## src/rtl/rf_write_arbiter.sv

```systemverilog
// Register-file write-port arbiter: two writeback requesters (A = ALU,
// B = load) share one register-file write port. Grants are combinational
// and alternate under contention; the write port itself is registered.
module rf_write_arbiter #(
  parameter int unsigned DATA_WIDTH = 32,
  parameter int unsigned ADDR_WIDTH = 5,
  parameter bit          DROP_ZERO  = 1'b1
) (
  input  logic                  clk,
  input  logic                  rst,
  input  logic                  hold,
  input  logic                  a_valid,
  input  logic [ADDR_WIDTH-1:0] a_addr,
  input  logic [DATA_WIDTH-1:0] a_data,
  output logic                  a_ready,
  input  logic                  b_valid,
  input  logic [ADDR_WIDTH-1:0] b_addr,
  input  logic [DATA_WIDTH-1:0] b_data,
  output logic                  b_ready,
  output logic                  wr_en,
  output logic [ADDR_WIDTH-1:0] wr_addr,
  output logic [DATA_WIDTH-1:0] wr_data,
  output logic                  addr_conflict,
  output logic [15:0]           wr_count
);

  localparam int unsigned CNT_W = 16;

  // Round-robin priority pointer: which requester wins a tie next.
  typedef enum logic {
    PRI_A = 1'b0,
    PRI_B = 1'b1
  } pri_e;

  pri_e                  pri_q;
  pri_e                  pri_d;
  logic                  wr_en_q;
  logic [ADDR_WIDTH-1:0] wr_addr_q;
  logic [DATA_WIDTH-1:0] wr_data_q;
  logic                  conflict_q;
  logic [CNT_W-1:0]      wr_count_q;

  logic                  grant_a;
  logic                  grant_b;
  logic [ADDR_WIDTH-1:0] sel_addr;
  logic [DATA_WIDTH-1:0] sel_data;
  logic                  commit_d;
  logic                  conflict_d;

  // Grant selection: lone requester wins, ties go to the pointer; nothing
  // is granted during reset or hold.
  always_comb begin
    grant_a = 1'b0;
    grant_b = 1'b0;
    if (!rst && !hold) begin
      if (a_valid && (!b_valid || pri_q == PRI_A)) begin
        grant_a = 1'b1;
      end else if (b_valid) begin
        grant_b = 1'b1;
      end
    end
  end

  // Winning payload, commit qualification, pointer and conflict next-state.
  always_comb begin
    sel_addr   = grant_b ? b_addr : a_addr;
    sel_data   = grant_b ? b_data : a_data;
    // Address-0 writes are still handshaken but never reach the register file.
    commit_d   = (grant_a || grant_b) && !(DROP_ZERO && (sel_addr == '0));
    pri_d      = pri_q;
    if (grant_a) begin
      pri_d = PRI_B;
    end else if (grant_b) begin
      pri_d = PRI_A;
    end
    conflict_d = !hold && a_valid && b_valid && (a_addr == b_addr);
  end

  // Registered write port, pointer, conflict pulse and commit counter.
  always_ff @(posedge clk) begin
    if (rst) begin
      pri_q      <= PRI_A;
      wr_en_q    <= 1'b0;
      wr_addr_q  <= '0;
      wr_data_q  <= '0;
      conflict_q <= 1'b0;
      wr_count_q <= '0;
    end else begin
      pri_q      <= pri_d;
      wr_en_q    <= commit_d;
      conflict_q <= conflict_d;
      if (commit_d) begin
        wr_addr_q  <= sel_addr;
        wr_data_q  <= sel_data;
        wr_count_q <= wr_count_q + CNT_W'(1);
      end
    end
  end

  assign a_ready       = grant_a;
  assign b_ready       = grant_b;
  assign wr_en         = wr_en_q;
  assign wr_addr       = wr_addr_q;
  assign wr_data       = wr_data_q;
  assign addr_conflict = conflict_q;
  assign wr_count      = wr_count_q;

endmodule

```

## config.mk

```make
export PLATFORM = ihp-sg13g2
export DESIGN_NAME = rf_write_arbiter
export DESIGN_NICKNAME = d
export VERILOG_FILES = /design/src/rtl/rf_write_arbiter.sv
export SDC_FILE = /design/constraint.sdc
export NUM_CORES = 1
export LEC_CHECK = 0
export BUFFER_PORTS_ARGS = -buffer_cell sg13g2_buf_4
export CORE_ASPECT_RATIO = 1.25
export CORE_MARGIN = 17
export CORE_UTILIZATION = 40
export CTS_BUF_LIST = sg13g2_buf_8
export DETAILED_ROUTE_END_ITERATION = 12
export PLACE_DENSITY = 0.69
export SLEW_MARGIN = 20
export SYNTH_ARGS = -nofsm -noshare
export SYNTH_HDL_FRONTEND = slang
export SYNTH_SLANG_ARGS = --single-unit
```

## constraint.sdc

```tcl
create_clock -name clk -period 1.2 [get_ports clk]
set_input_delay 0.12 -clock clk [delete_from_list [all_inputs] [get_ports clk]]
set_output_delay 0.12 -clock clk [all_outputs]
set_load 0.005 [all_outputs]
```

# Word-level counts from Yosys, hierarchy flattened
# Cells that the tools add are included.
word_totals:
  register_bits: 56
  in_bits: 79
  elab_cells: 32
op_classes:
  add_sub_neg: 1
  n_eq_ne: 1
  muxes: 9
  bitwise_logic: 1
  reduce_logical: 14
op_table:
  columns: ["cell", "count"]
  rows:
  - ["32-bit 2-to-1 mux", 1]
  - ["16-bit by 1-bit adder with 16-bit output, second input constant", 1]
  - ["1-bit 2-to-1 mux", 7]
  - ["1-bit logical AND", 6]
  - ["5-bit == test", 1]
  - ["5-bit zero test", 1]
  - ["5-bit 2-to-1 mux", 1]
  - ["1-bit zero test", 4]
  - ["1-bit logical OR", 2]
  - ["2-bit nonzero test", 1]
  - ["1-bit inverter", 1]

# Logic depth before layout (Yosys ltp)
# Gate-level depths: netlist (run 1).
depth:
  word_depth: 9
  depth_mapped: 10
  depth_no_buf: 6

# Worst setup path after synthesis (run 1)
# No wires, ideal clock.
synth_path:
  kind: "reg2reg"
  startpoint: "reg wr_count_q[1], in the netlist wr_count[1]"
  endpoint: "reg wr_count_q[11], in the netlist wr_count[11]"
  arrival_time_ps: 1065
  required_time_ps: 1074
  setup_slack_ps: 9
  stages_incl_launch_ff: 6
  cell_sequence: "dfrbpq_1 > nand4_1 > nor3_1 > nand4_1 > or3_1 > a21oi_1"
synth_via:
  elab_chain_len: 1
synth_lines:
  columns: ["element", "line_no", "rtl"]
  rows:
  - ["from (decl)", "41", "logic [CNT_W-1:0] wr_count_q;"]
  - ["from (signal assigned)", "95", "wr_count_q <= wr_count_q + CNT_W'(1);"]
  - ["16-bit by 1-bit adder with 16-bit output", "95", null]
# No other way between the ends.
# A chain may end at the register's enable or synchronous reset.

# Worst setup path in the final report (run 1)
layout_path:
  startpoint: "reg wr_count_q[7], in the netlist wr_count[7]"
  endpoint: "reg wr_count_q[15], in the netlist wr_count[15]"
# The elaborated chain is that of the path after synthesis.

==> results of run 1 <==
==> per-stage QoR <==
| step | setup TNS [ps] | power, uW | setup slack, ps | cell area (um2) |
|---|---|---|---|---|
| after global routing | -254 | 4350 | -81.9 | 8900 |
| after global placement | 0 | 3220 | 16.8 | 8520 |
| after detailed placement | -21.8 | 3230 | -13.7 | 8520 |
| final | 0 | 4200 | 6.93 | 8900 |
| after floorplan | 0 | 2900 | 8.81 | 6210 |
| after CTS | -2.09 | 4230 | -2.09 | 8740 |
==> path summary, 6_finish.rpt <==
| path | from | endpoint | slack (ps) |
|---|---|---|---|
| max reg2reg | wr_count[7]$_SDFFE_PP0P_ | wr_count[15]$_SDFFE_PP0P_ | 7 |
| max | wr_count[7]$_SDFFE_PP0P_ | wr_count[15]$_SDFFE_PP0P_ | 7 |
| min reg2reg | wr_data[27]$_SDFFE_PP0P_ | wr_data[27]$_SDFFE_PP0P_ | 290 |
| min | b_valid | addr_conflict$_SDFF_PP0_ | 130 |
==> flip-flops by register name, indices dropped and copies added, names as in the netlist <==
| register | flops |
|---|---|
| wr_addr | 5 |
| pri_q | 1 |
| wr_en | 1 |
| wr_data | 32 |
| addr_conflict | 1 |
| wr_count | 16 |
==> final cells by class <==
| cell class | count | area [um2] | share of cell area, % |
|---|---|---|---|
| Clock buffer | 9 | 212 | 2.39 |
| Timing Repair Buffer | 206 | 2760 | 31.0 |
| Inverter | 7 | 38.1 | 0.428 |
| Multi-Input combinational cell | 246 | 2740 | 30.8 |
| Tie cell | 56 | 406 | 4.57 |
| Sequential cell | 56 | 2750 | 30.8 |
==> Yosys cell counts <==
| cell | number |
|---|---|
| nor2b_2 | 1 |
| a21oi_1 | 50 |
| tiehi | 1 |
| nor2b_1 | 2 |
| a21o_1 | 3 |
| xor2_1 | 2 |
| xnor2_1 | 3 |
| dfrbpq_1 | 56 |
| mux2_1 | 40 |
| o21ai_1 | 13 |
| or4_1 | 2 |
| buf_4 | 7 |
| or2_1 | 2 |
| nor2_1 | 8 |
| nor3_1 | 71 |
| nand2_1 | 11 |
| inv_1 | 7 |
| nand2b_1 | 3 |
| nor4_2 | 1 |
| nor2_2 | 1 |
| nand3_1 | 7 |
| nor4_1 | 3 |
| buf_8 | 2 |
| buf_1 | 18 |
| nor3_2 | 1 |
| nand4_1 | 10 |
| buf_2 | 5 |
| and2_1 | 1 |
| nand3b_1 | 2 |
| or3_1 | 9 |
==> power by group <==
| group | switching, uW | internal (uW) | total, uW |
|---|---|---|---|
| combinational | 218 | 338 | 556 |
| sequential | 30.8 | 2630 | 2660 |
| clock | 432 | 552 | 984 |
| total | 680 | 3520 | 4200 |
==> logic make-up (layout without fill, tap and decap cells) <==
group	count (synthesis)	in the layout	share of synthesized area, %
and+or+nand+nor	135	135	22.2
AOI/OAI and AO/OA	66	66	10.5
DFF	56	56	47.2
muxes	40	40	12.5
buffers and inverters	39	222	6.24
xor gates and xnor gates	5	5	1.25
other	1	56	0.125
==> timing repair <==
action                                  4_1_cts  5_1_grt
pin swaps                                     0       14
hold endpoints to repair                      0        0
endpoints found under the setup margin        3       41
gates resized for setup                       1       18
setup buffers                                 0        9
==> worst reg2reg max path, stage delays in order (launching register included) <==
cell      delay (ps)
dfrbpq_1         180
nand4_1          170
buf_1            120
nor3_2           150
nand4_1          180
or3_1            190
a21oi_2           70
==> per-layer routing <==
layer	vias to the layer above	track usage, %	share of wire, %
Metal4	0	0.133	2.0
Metal5	-	0	0
Metal1	1711	-	-
Metal3	56	12.7	41
Metal2	1336	20.8	57
==> impl_metrics.tcl, run 1 <==
set metrics [dict create \
    final_common_cell "buf_4" \
    syn_area_mm2 0.00581 \
    hp-class "input port to flip-flop" \
    critPathSlowestCell "or3_1" \
    diodes 0 \
    metal3WireLength_mm 5.94 \
    taps 0 \
    end_kind "flip-flop" \
    hold_buffers 0 \
    rsz0062_at_grt "true" \
    grt_first_pass_wirelength_mm 22.2 \
    final_util_pct 62.6 \
    path_depth 6 \
    synth_top_area_cell "dfrbpq_1" \
    setup_viol 0 \
    yosys.area.top_type_share_pct 47.2 \
    cts_made_buffers 9 \
    via_count 3103 \
    worst_pin_slew_ps 193 \
    cp_max_fo 4 \
    final_cell_mix "buf_4 (137), nor3_1 (68), tiehi (56)" \
    startpoint_type "flip-flop" \
    dr.pass1.iters 4 \
    crit_top_cell "nand4_1" \
    critical_path_arrival_ps 1240 \
    ys_types 30 \
    path_cells "nand4_1, buf_1, nor3_2, nand4_1, or3_1, a21oi_2" \
    fin_cells 580 \
    finClkSkew_ps 4.96 \
    cp_top_family "simple AND/OR/NAND/NOR gates" \
    routedLengthmetal2_mm 8.15 \
    coreArea_mm2 0.0142 \
    drv_slew 0 \
    initial_utilization_pct 40.9 \
    drt-total-wl_mm 14.4 \
    port_buffers 135 \
    row_count 35 \
    cts_tree "done" \
    clk_latency_ps 180 \
    hold_viol 0 \
    holdWs_ps 132 \
    route.metal4.wl_um 285 \
    grt_start_max_net_pins 9 \
    grt_pass1_vias 3310 \
    p_leak_uw 0.400 \
    netlist_instances 342 \
    drive_above_1_share_pct 32.2 \
    max-cap-violations 0 \
    die_w_um 142 \
    drv_fanout 0 \
    grt-ovfl-total 0 \
    ys_warn_count 1 \
    placed_cells 562 \
    h-tree-depth 3 \
    finalNetCount 661 \
    reg2reg_depth 6 \
    fillCellCount 743 \
    ys_seq_elements 56 \
    p_per_area_mw_per_mm2 472 \
    synth_area_leaders "dfrbpq_1 (47%), mux2_1 (12%), nor3_1 (11%)" \
    drc 0 \
    ios 136 \
    crit_buf_inv 1 \
    die_area_mm2 0.0239 \
    clock_sinks 56 \
    vias_per_cell 5.35 \
    whs_path_depth 3 \
    fmax_ghz 0.838 \
    drt-initial-drc-count 130 \
    wire_per_inst_um 24.8 \
    crit_required_ps 1250 \
    grtUsageTotal_pct 8.20 \
    relSlewSlack_pct 92.3 \
    ant_nets 0 \
    outcome "complete, no violations" \
    cp_slowest_stage_delay_ps 190 \
    syn_to_final_growth_pct 53.1 \
    min_period_over_period_pct 99.4 \
    syn-mean-instance-area_um2 17.0 \
    antenna_found_initial 0 \
    routabilityCongestion 0.542 \
    post-dp-hpwl_mm 12.0 \
    cts-root-buf "buf_8" \
    clk_transition_reported_paths_ps 30 \
    fin_crit_ps 1190 \
    peakVddDrop_uv 14500 \
    path_class "flip-flop to flip-flop" \
    cts_max_path_buffers 2 \
    ys_seq_area_share_pct 47.2 \
    dieHeight_um 169 \
]
Power figures use the tool's default switching activity.
==> inputs of run 2 (changes only) <==
- SETUP_SLACK_MARGIN: default -> 0.02
==> run 2 against run 1 <==
Clock skew fell by 3.2 ps. Core utilization rose by 0.54 points. Non-clock buffer count grew 3. Sequential power is essentially flat. Clock power fell by 0.5%. Sequential share of layout area down 0.24 points. Register-to-register slack improved by 40 ps. Setup slack gained 42 ps. Global-route usage fell by 0.21 points. Via count shrank 2.2%. Final area rose by 0.86%. Critical path depth up 1. Critical path type unchanged. Largest cell class is now multi-input combinational cells. Largest power group unchanged.
==> impl_metrics.tcl, run 2 (synthesis gave the netlist of run 1 again) <==
set metrics [dict create \
    outcome "complete, no violations" \
    grt.busiest_layer "Metal2" \
    dieHeight_um 169 \
    fin_cells 583 \
    hold_viol 0 \
    worst_slack_ps 48.9 \
    fillCellCount 747 \
    initial_utilization_pct 40.9 \
    setup_viol 0 \
    h-tree-depth 3 \
    end_kind "flip-flop" \
    die_w_um 142 \
    metal3WireLength_mm 5.66 \
    drv_fanout 0 \
    min_period_over_period_pct 95.9 \
    hold_buffers 0 \
    hp-class "input port to flip-flop" \
    fmax_ghz 0.869 \
    wire_per_inst_um 24.0 \
    die_area_mm2 0.0239 \
    holdWs_ps 146 \
    final_common_cell "buf_4" \
    p_per_area_mw_per_mm2 469 \
    post-dp-hpwl_mm 11.6 \
    via_count 3034 \
    drv_slew 0 \
    drt-initial-drc-count 108 \
    cts_made_buffers 9 \
    clk_latency_ps 170 \
    placed_cell_area_mm2 0.00857 \
    finalNetCount 664 \
    cts_max_path_buffers 2 \
    dp_slack_ps -43.4 \
    grt_first_pass_wirelength_mm 21.7 \
    cts-root-buf "buf_8" \
    rsz0062_at_grt "true" \
    worst_pin_slew_ps 218 \
    cts_tree "done" \
    gr-usage-metal2_pct 21.0 \
    vias_per_cell 5.20 \
    critical_path_arrival_ps 1210 \
    drive_above_1_share_pct 34.1 \
    clk_transition_reported_paths_ps 30 \
    placed_cells 571 \
    cp_max_fo 8 \
    path_class "flip-flop to flip-flop" \
    route.metal4.wl_um 98 \
    grt_start_max_net_pins 9 \
    grt.metal3_usage_pct 11.9 \
    dr.pass1.iters 4 \
    ant_nets 0 \
    antenna_found_initial 0 \
    grtUsageTotal_pct 8.00 \
    coreArea_mm2 0.0142 \
    fin_area_mm2 0.00898 \
    largest_reg_flops 32 \
    final_util_pct 63.1 \
    relSlewSlack_pct 91.3 \
    drc 0 \
    diodes 0 \
    peakVddDrop_uv 7510 \
    routabilityCongestion 0.552 \
    routedLengthmetal2_mm 8.23 \
    syn_to_final_growth_pct 54.4 \
    startpoint_type "flip-flop" \
    globalRoutemetal4Util_pct 0 \
    clock_sinks 56 \
    finClkSkew_ps 1.78 \
    crit_required_ps 1260 \
    final_cell_mix "buf_4 (145), nor3_1 (58), tiehi (56)" \
    taps 0 \
    p_leak_uw 0.397 \
    drt-total-wl_mm 14.0 \
    grt_pass1_vias 3300 \
    fin_crit_ps 1150 \
    port_buffers 135 \
    grt-ovfl-total 0 \
    ios 136 \
    row_count 35 \
    max-cap-violations 0 \
]
run 2: changes by cell type in the layout (fill, tap and decap cells not counted), sizes merged:
cell,delta
buf,+3
run 2: layout make-up:
cell class                 instances  area [um2]  share of cell area, %
multi-input combinational        246        2800                   31.2
timing repair buffer             209        2770                   30.9
sequential                        56        2750                   30.6
tie                               56         406                   4.53
clock buffer                       9         212                   2.37
inverter                           7        39.9                  0.445
run 2: routing by layer:
metal	share of wire, %	vias to the layer above
Metal5	0	-
Metal4	0.70	0
Metal3	40	25
Metal2	59	1298
Metal1	-	1711
run 2: through the flow:
| stage | TNS (ps) | power (uW) |
|---|---|---|
| 4_1_cts | 0 | 4220 |
| 3_3_place_gp | -19.3 | 3230 |
| 5_1_grt | -25.1 | 4360 |
| 6_report | 0 | 4210 |
| 3_5_place_dp | -43.4 | 3240 |
| 2_1_floorplan | 0 | 2900 |
run 2: final timing paths:
path / start / end / slack, ps / cells after the start
min: a_valid / addr_conflict$_SDFF_PP0_ / 150 / 3
max reg2reg: pri_q$_SDFFE_PP0P_ / wr_count[5]$_SDFFE_PP0P_ / 50 / 7
max: pri_q$_SDFFE_PP0P_ / wr_count[5]$_SDFFE_PP0P_ / 50 / 7
min reg2reg: wr_addr[4]$_SDFFE_PP0P_ / wr_addr[4]$_SDFFE_PP0P_ / 300 / 2
run 2: power by group:
group | internal [uW] | switching [uW] | total (uW)
Combinational | 344 | 224 | 567
Clock | 552 | 427 | 979
Sequential | 2630 | 29.6 | 2660
run 2: worst max-delay path, stage by stage, from the launching register on:
cell	delay, ps
dfrbpq_1	180
nand2b_1	80
nand3_1	40
buf_4	100
mux2_2	210
buf_8	100
nor4_2	140
mux2_1	180
run 2: repair_timing:
item                       4_1_cts  5_1_grt
setup buffers                    0        3
pin swaps                        0        6
setup endpoints to repair        2       46
gates resized for setup          1       28
cloned                           0        0
==> inputs of run 3 (changes only) <==
- CTS_CLUSTER_DIAMETER: default -> 150
- RECOVER_POWER: default -> 100
==> run 3 against run 2 <==
Worst hold slack worse by 1.4 ps. Combinational power down 3%. Sequential power about the same. Maximum frequency down 0.17%. Final area down 0.20%. Critical path depth unchanged. Critical path type unchanged. Highest routed layer unchanged.
==> impl_metrics.tcl, run 3 (synthesis gave the netlist of run 1 again) <==
set metrics [dict create \
    worstReg2RegStart "pri_q$_SDFFE_PP0P_" \
    final_common_cell "buf_4" \
    setup_viol 0 \
    worst_pin_slew_ps 218 \
    clk_transition_reported_paths_ps 30 \
    tns_ps 0 \
    hold_start "b_valid" \
    fmax_ghz 0.867 \
    drt-initial-drc-count 131 \
    p_per_area_mw_per_mm2 468 \
    cts_tree "done" \
    ios 136 \
    whs_path_depth 3 \
    coreArea_mm2 0.0142 \
    grt-ovfl-total 0 \
    post-dp-hpwl_mm 11.6 \
    worst_slack_ps 46.9 \
    drive_above_1_share_pct 24.7 \
    clock_sinks 56 \
    startpoint_type "flip-flop" \
    routabilityCongestion 0.552 \
    fillCellCount 747 \
    antenna_found_initial 0 \
    row_count 35 \
    outcome "complete, no violations" \
    drc 0 \
    drt-total-wl_mm 14.0 \
    crit_required_ps 1260 \
    grt_start_max_net_pins 9 \
    rsz0062_at_grt "true" \
    ant_nets 0 \
    hp-class "input port to flip-flop" \
    drv_slew 0 \
    largest_reg_flops 32 \
    final_cell_mix "buf_4 (91), nor3_1 (58), tiehi (56)" \
    port_buffers 135 \
    hold_end "addr_conflict$_SDFF_PP0_" \
    p_leak_uw 0.389 \
    dp_slack_ps -43.4 \
    finalNetCount 664 \
    end_kind "flip-flop" \
    hold_viol 0 \
    hold_buffers 0 \
    max-cap-violations 0 \
    diodes 0 \
    relSlewSlack_pct 91.3 \
    min_period_over_period_pct 96.1 \
    die_area_mm2 0.0239 \
    h-tree-depth 3 \
    fin_crit_ps 1150 \
    drv_fanout 0 \
    die_w_um 142 \
    dieHeight_um 169 \
    initial_utilization_pct 40.9 \
    cts_max_path_buffers 2 \
    multi_input_comb_area_mm2 0.00280 \
    power.total_uw 4190 \
    reg2reg_depth 7 \
    finClkSkew_ps 3.12 \
    fin_area_mm2 0.00896 \
    cts-root-buf "buf_8" \
    grt_pass1_vias 3300 \
    syn_to_final_growth_pct 54.1 \
    placed_cell_area_mm2 0.00857 \
    cts_made_buffers 9 \
    seq_area_mm2 0.00275 \
    reg2reg_slack_ps 50 \
    grtUsageTotal_pct 8.00 \
    peakVddDrop_uv 6060 \
    wire_per_inst_um 24.1 \
    path_class "flip-flop to flip-flop" \
    dr.pass1.iters 4 \
    via_count 3047 \
    vias_per_cell 5.23 \
    r2r-end "wr_count[5]$_SDFFE_PP0P_" \
    critical_path_arrival_ps 1210 \
    taps 0 \
    grt_first_pass_wirelength_mm 21.7 \
    clk_latency_ps 180 \
    cp_max_fo 8 \
]
[run 3: changes by cell type in the layout (fill, tap and decap cells not counted)]
cell           delta
buf_1             +2
buf_4            -54
dlygate4sd2_1    +52
nor2_1            +1
nor2_2            -1
[run 3: per-stage QoR]
| stage | hold WS, ps | cells | util [%] |
|---|---|---|---|
| CTS | 146 | 580 | 61.8 |
| finish | 145 | 583 | 63.0 |
| global placement | 284 | 571 | 60.3 |
| detailed placement | 289 | 571 | 60.3 |
| floorplan | 210 | 397 | - |
| global route | 155 | 583 | 63.0 |
[run 3: worst max-delay path by stage]
stage / from / end / slack, ps / cells after the start
finish: pri_q$_SDFFE_PP0P_ / wr_count[5]$_SDFFE_PP0P_ / 50 / 7
global placement: rst / wr_count[12]$_SDFFE_PP0P_ / -20 / 7
floorplan: wr_count[0]$_SDFFE_PP0P_ / wr_count[14]$_SDFFE_PP0P_ / 20 / 5
detailed placement: rst / wr_count[12]$_SDFFE_PP0P_ / -40 / 7
global route: pri_q$_SDFFE_PP0P_ / wr_count[5]$_SDFFE_PP0P_ / -10 / 7
CTS: pri_q$_SDFFE_PP0P_ / wr_data[27]$_SDFFE_PP0P_ / 30 / 9
[run 3: layer usage]
metal	track usage [%]	routed length, um	up-vias
Metal2	21.0	8260	1304
Metal4	0	128	0
Metal1	-	-	1711
Metal3	11.9	5660	32
Metal5	0	0	-
[run 3: timing repair]
item | CTS | global route
endpoints found under the setup margin | 2 | 46
setup buffers | 0 | 3
pin swaps | 0 | 6
gates cloned | 0 | 0
gates resized for setup | 1 | 28
hold endpoints to repair | 0 | 0
[run 3: report_power, final]
group	internal (uW)	switching (uW)
sequential	2630	23.4
clock	552	434
combinational	328	221
total	3510	679
[run 3: layout make-up]
cell class	instances	share of cell area, %
clock buffers	9	2.37
tie cells	56	4.54
flip-flops and latches	56	30.7
multi-input cells	246	31.2
inverters	7	0.446
repair buffers	209	30.8
[run 3: critical path: stages (launching register included)]
cell and delay (ps):
dfrbpq_1 180, nand2b_1 80, nand3_1 40, buf_4 100, mux2_2 210, buf_8 100
nor4_2 140, mux2_1 180
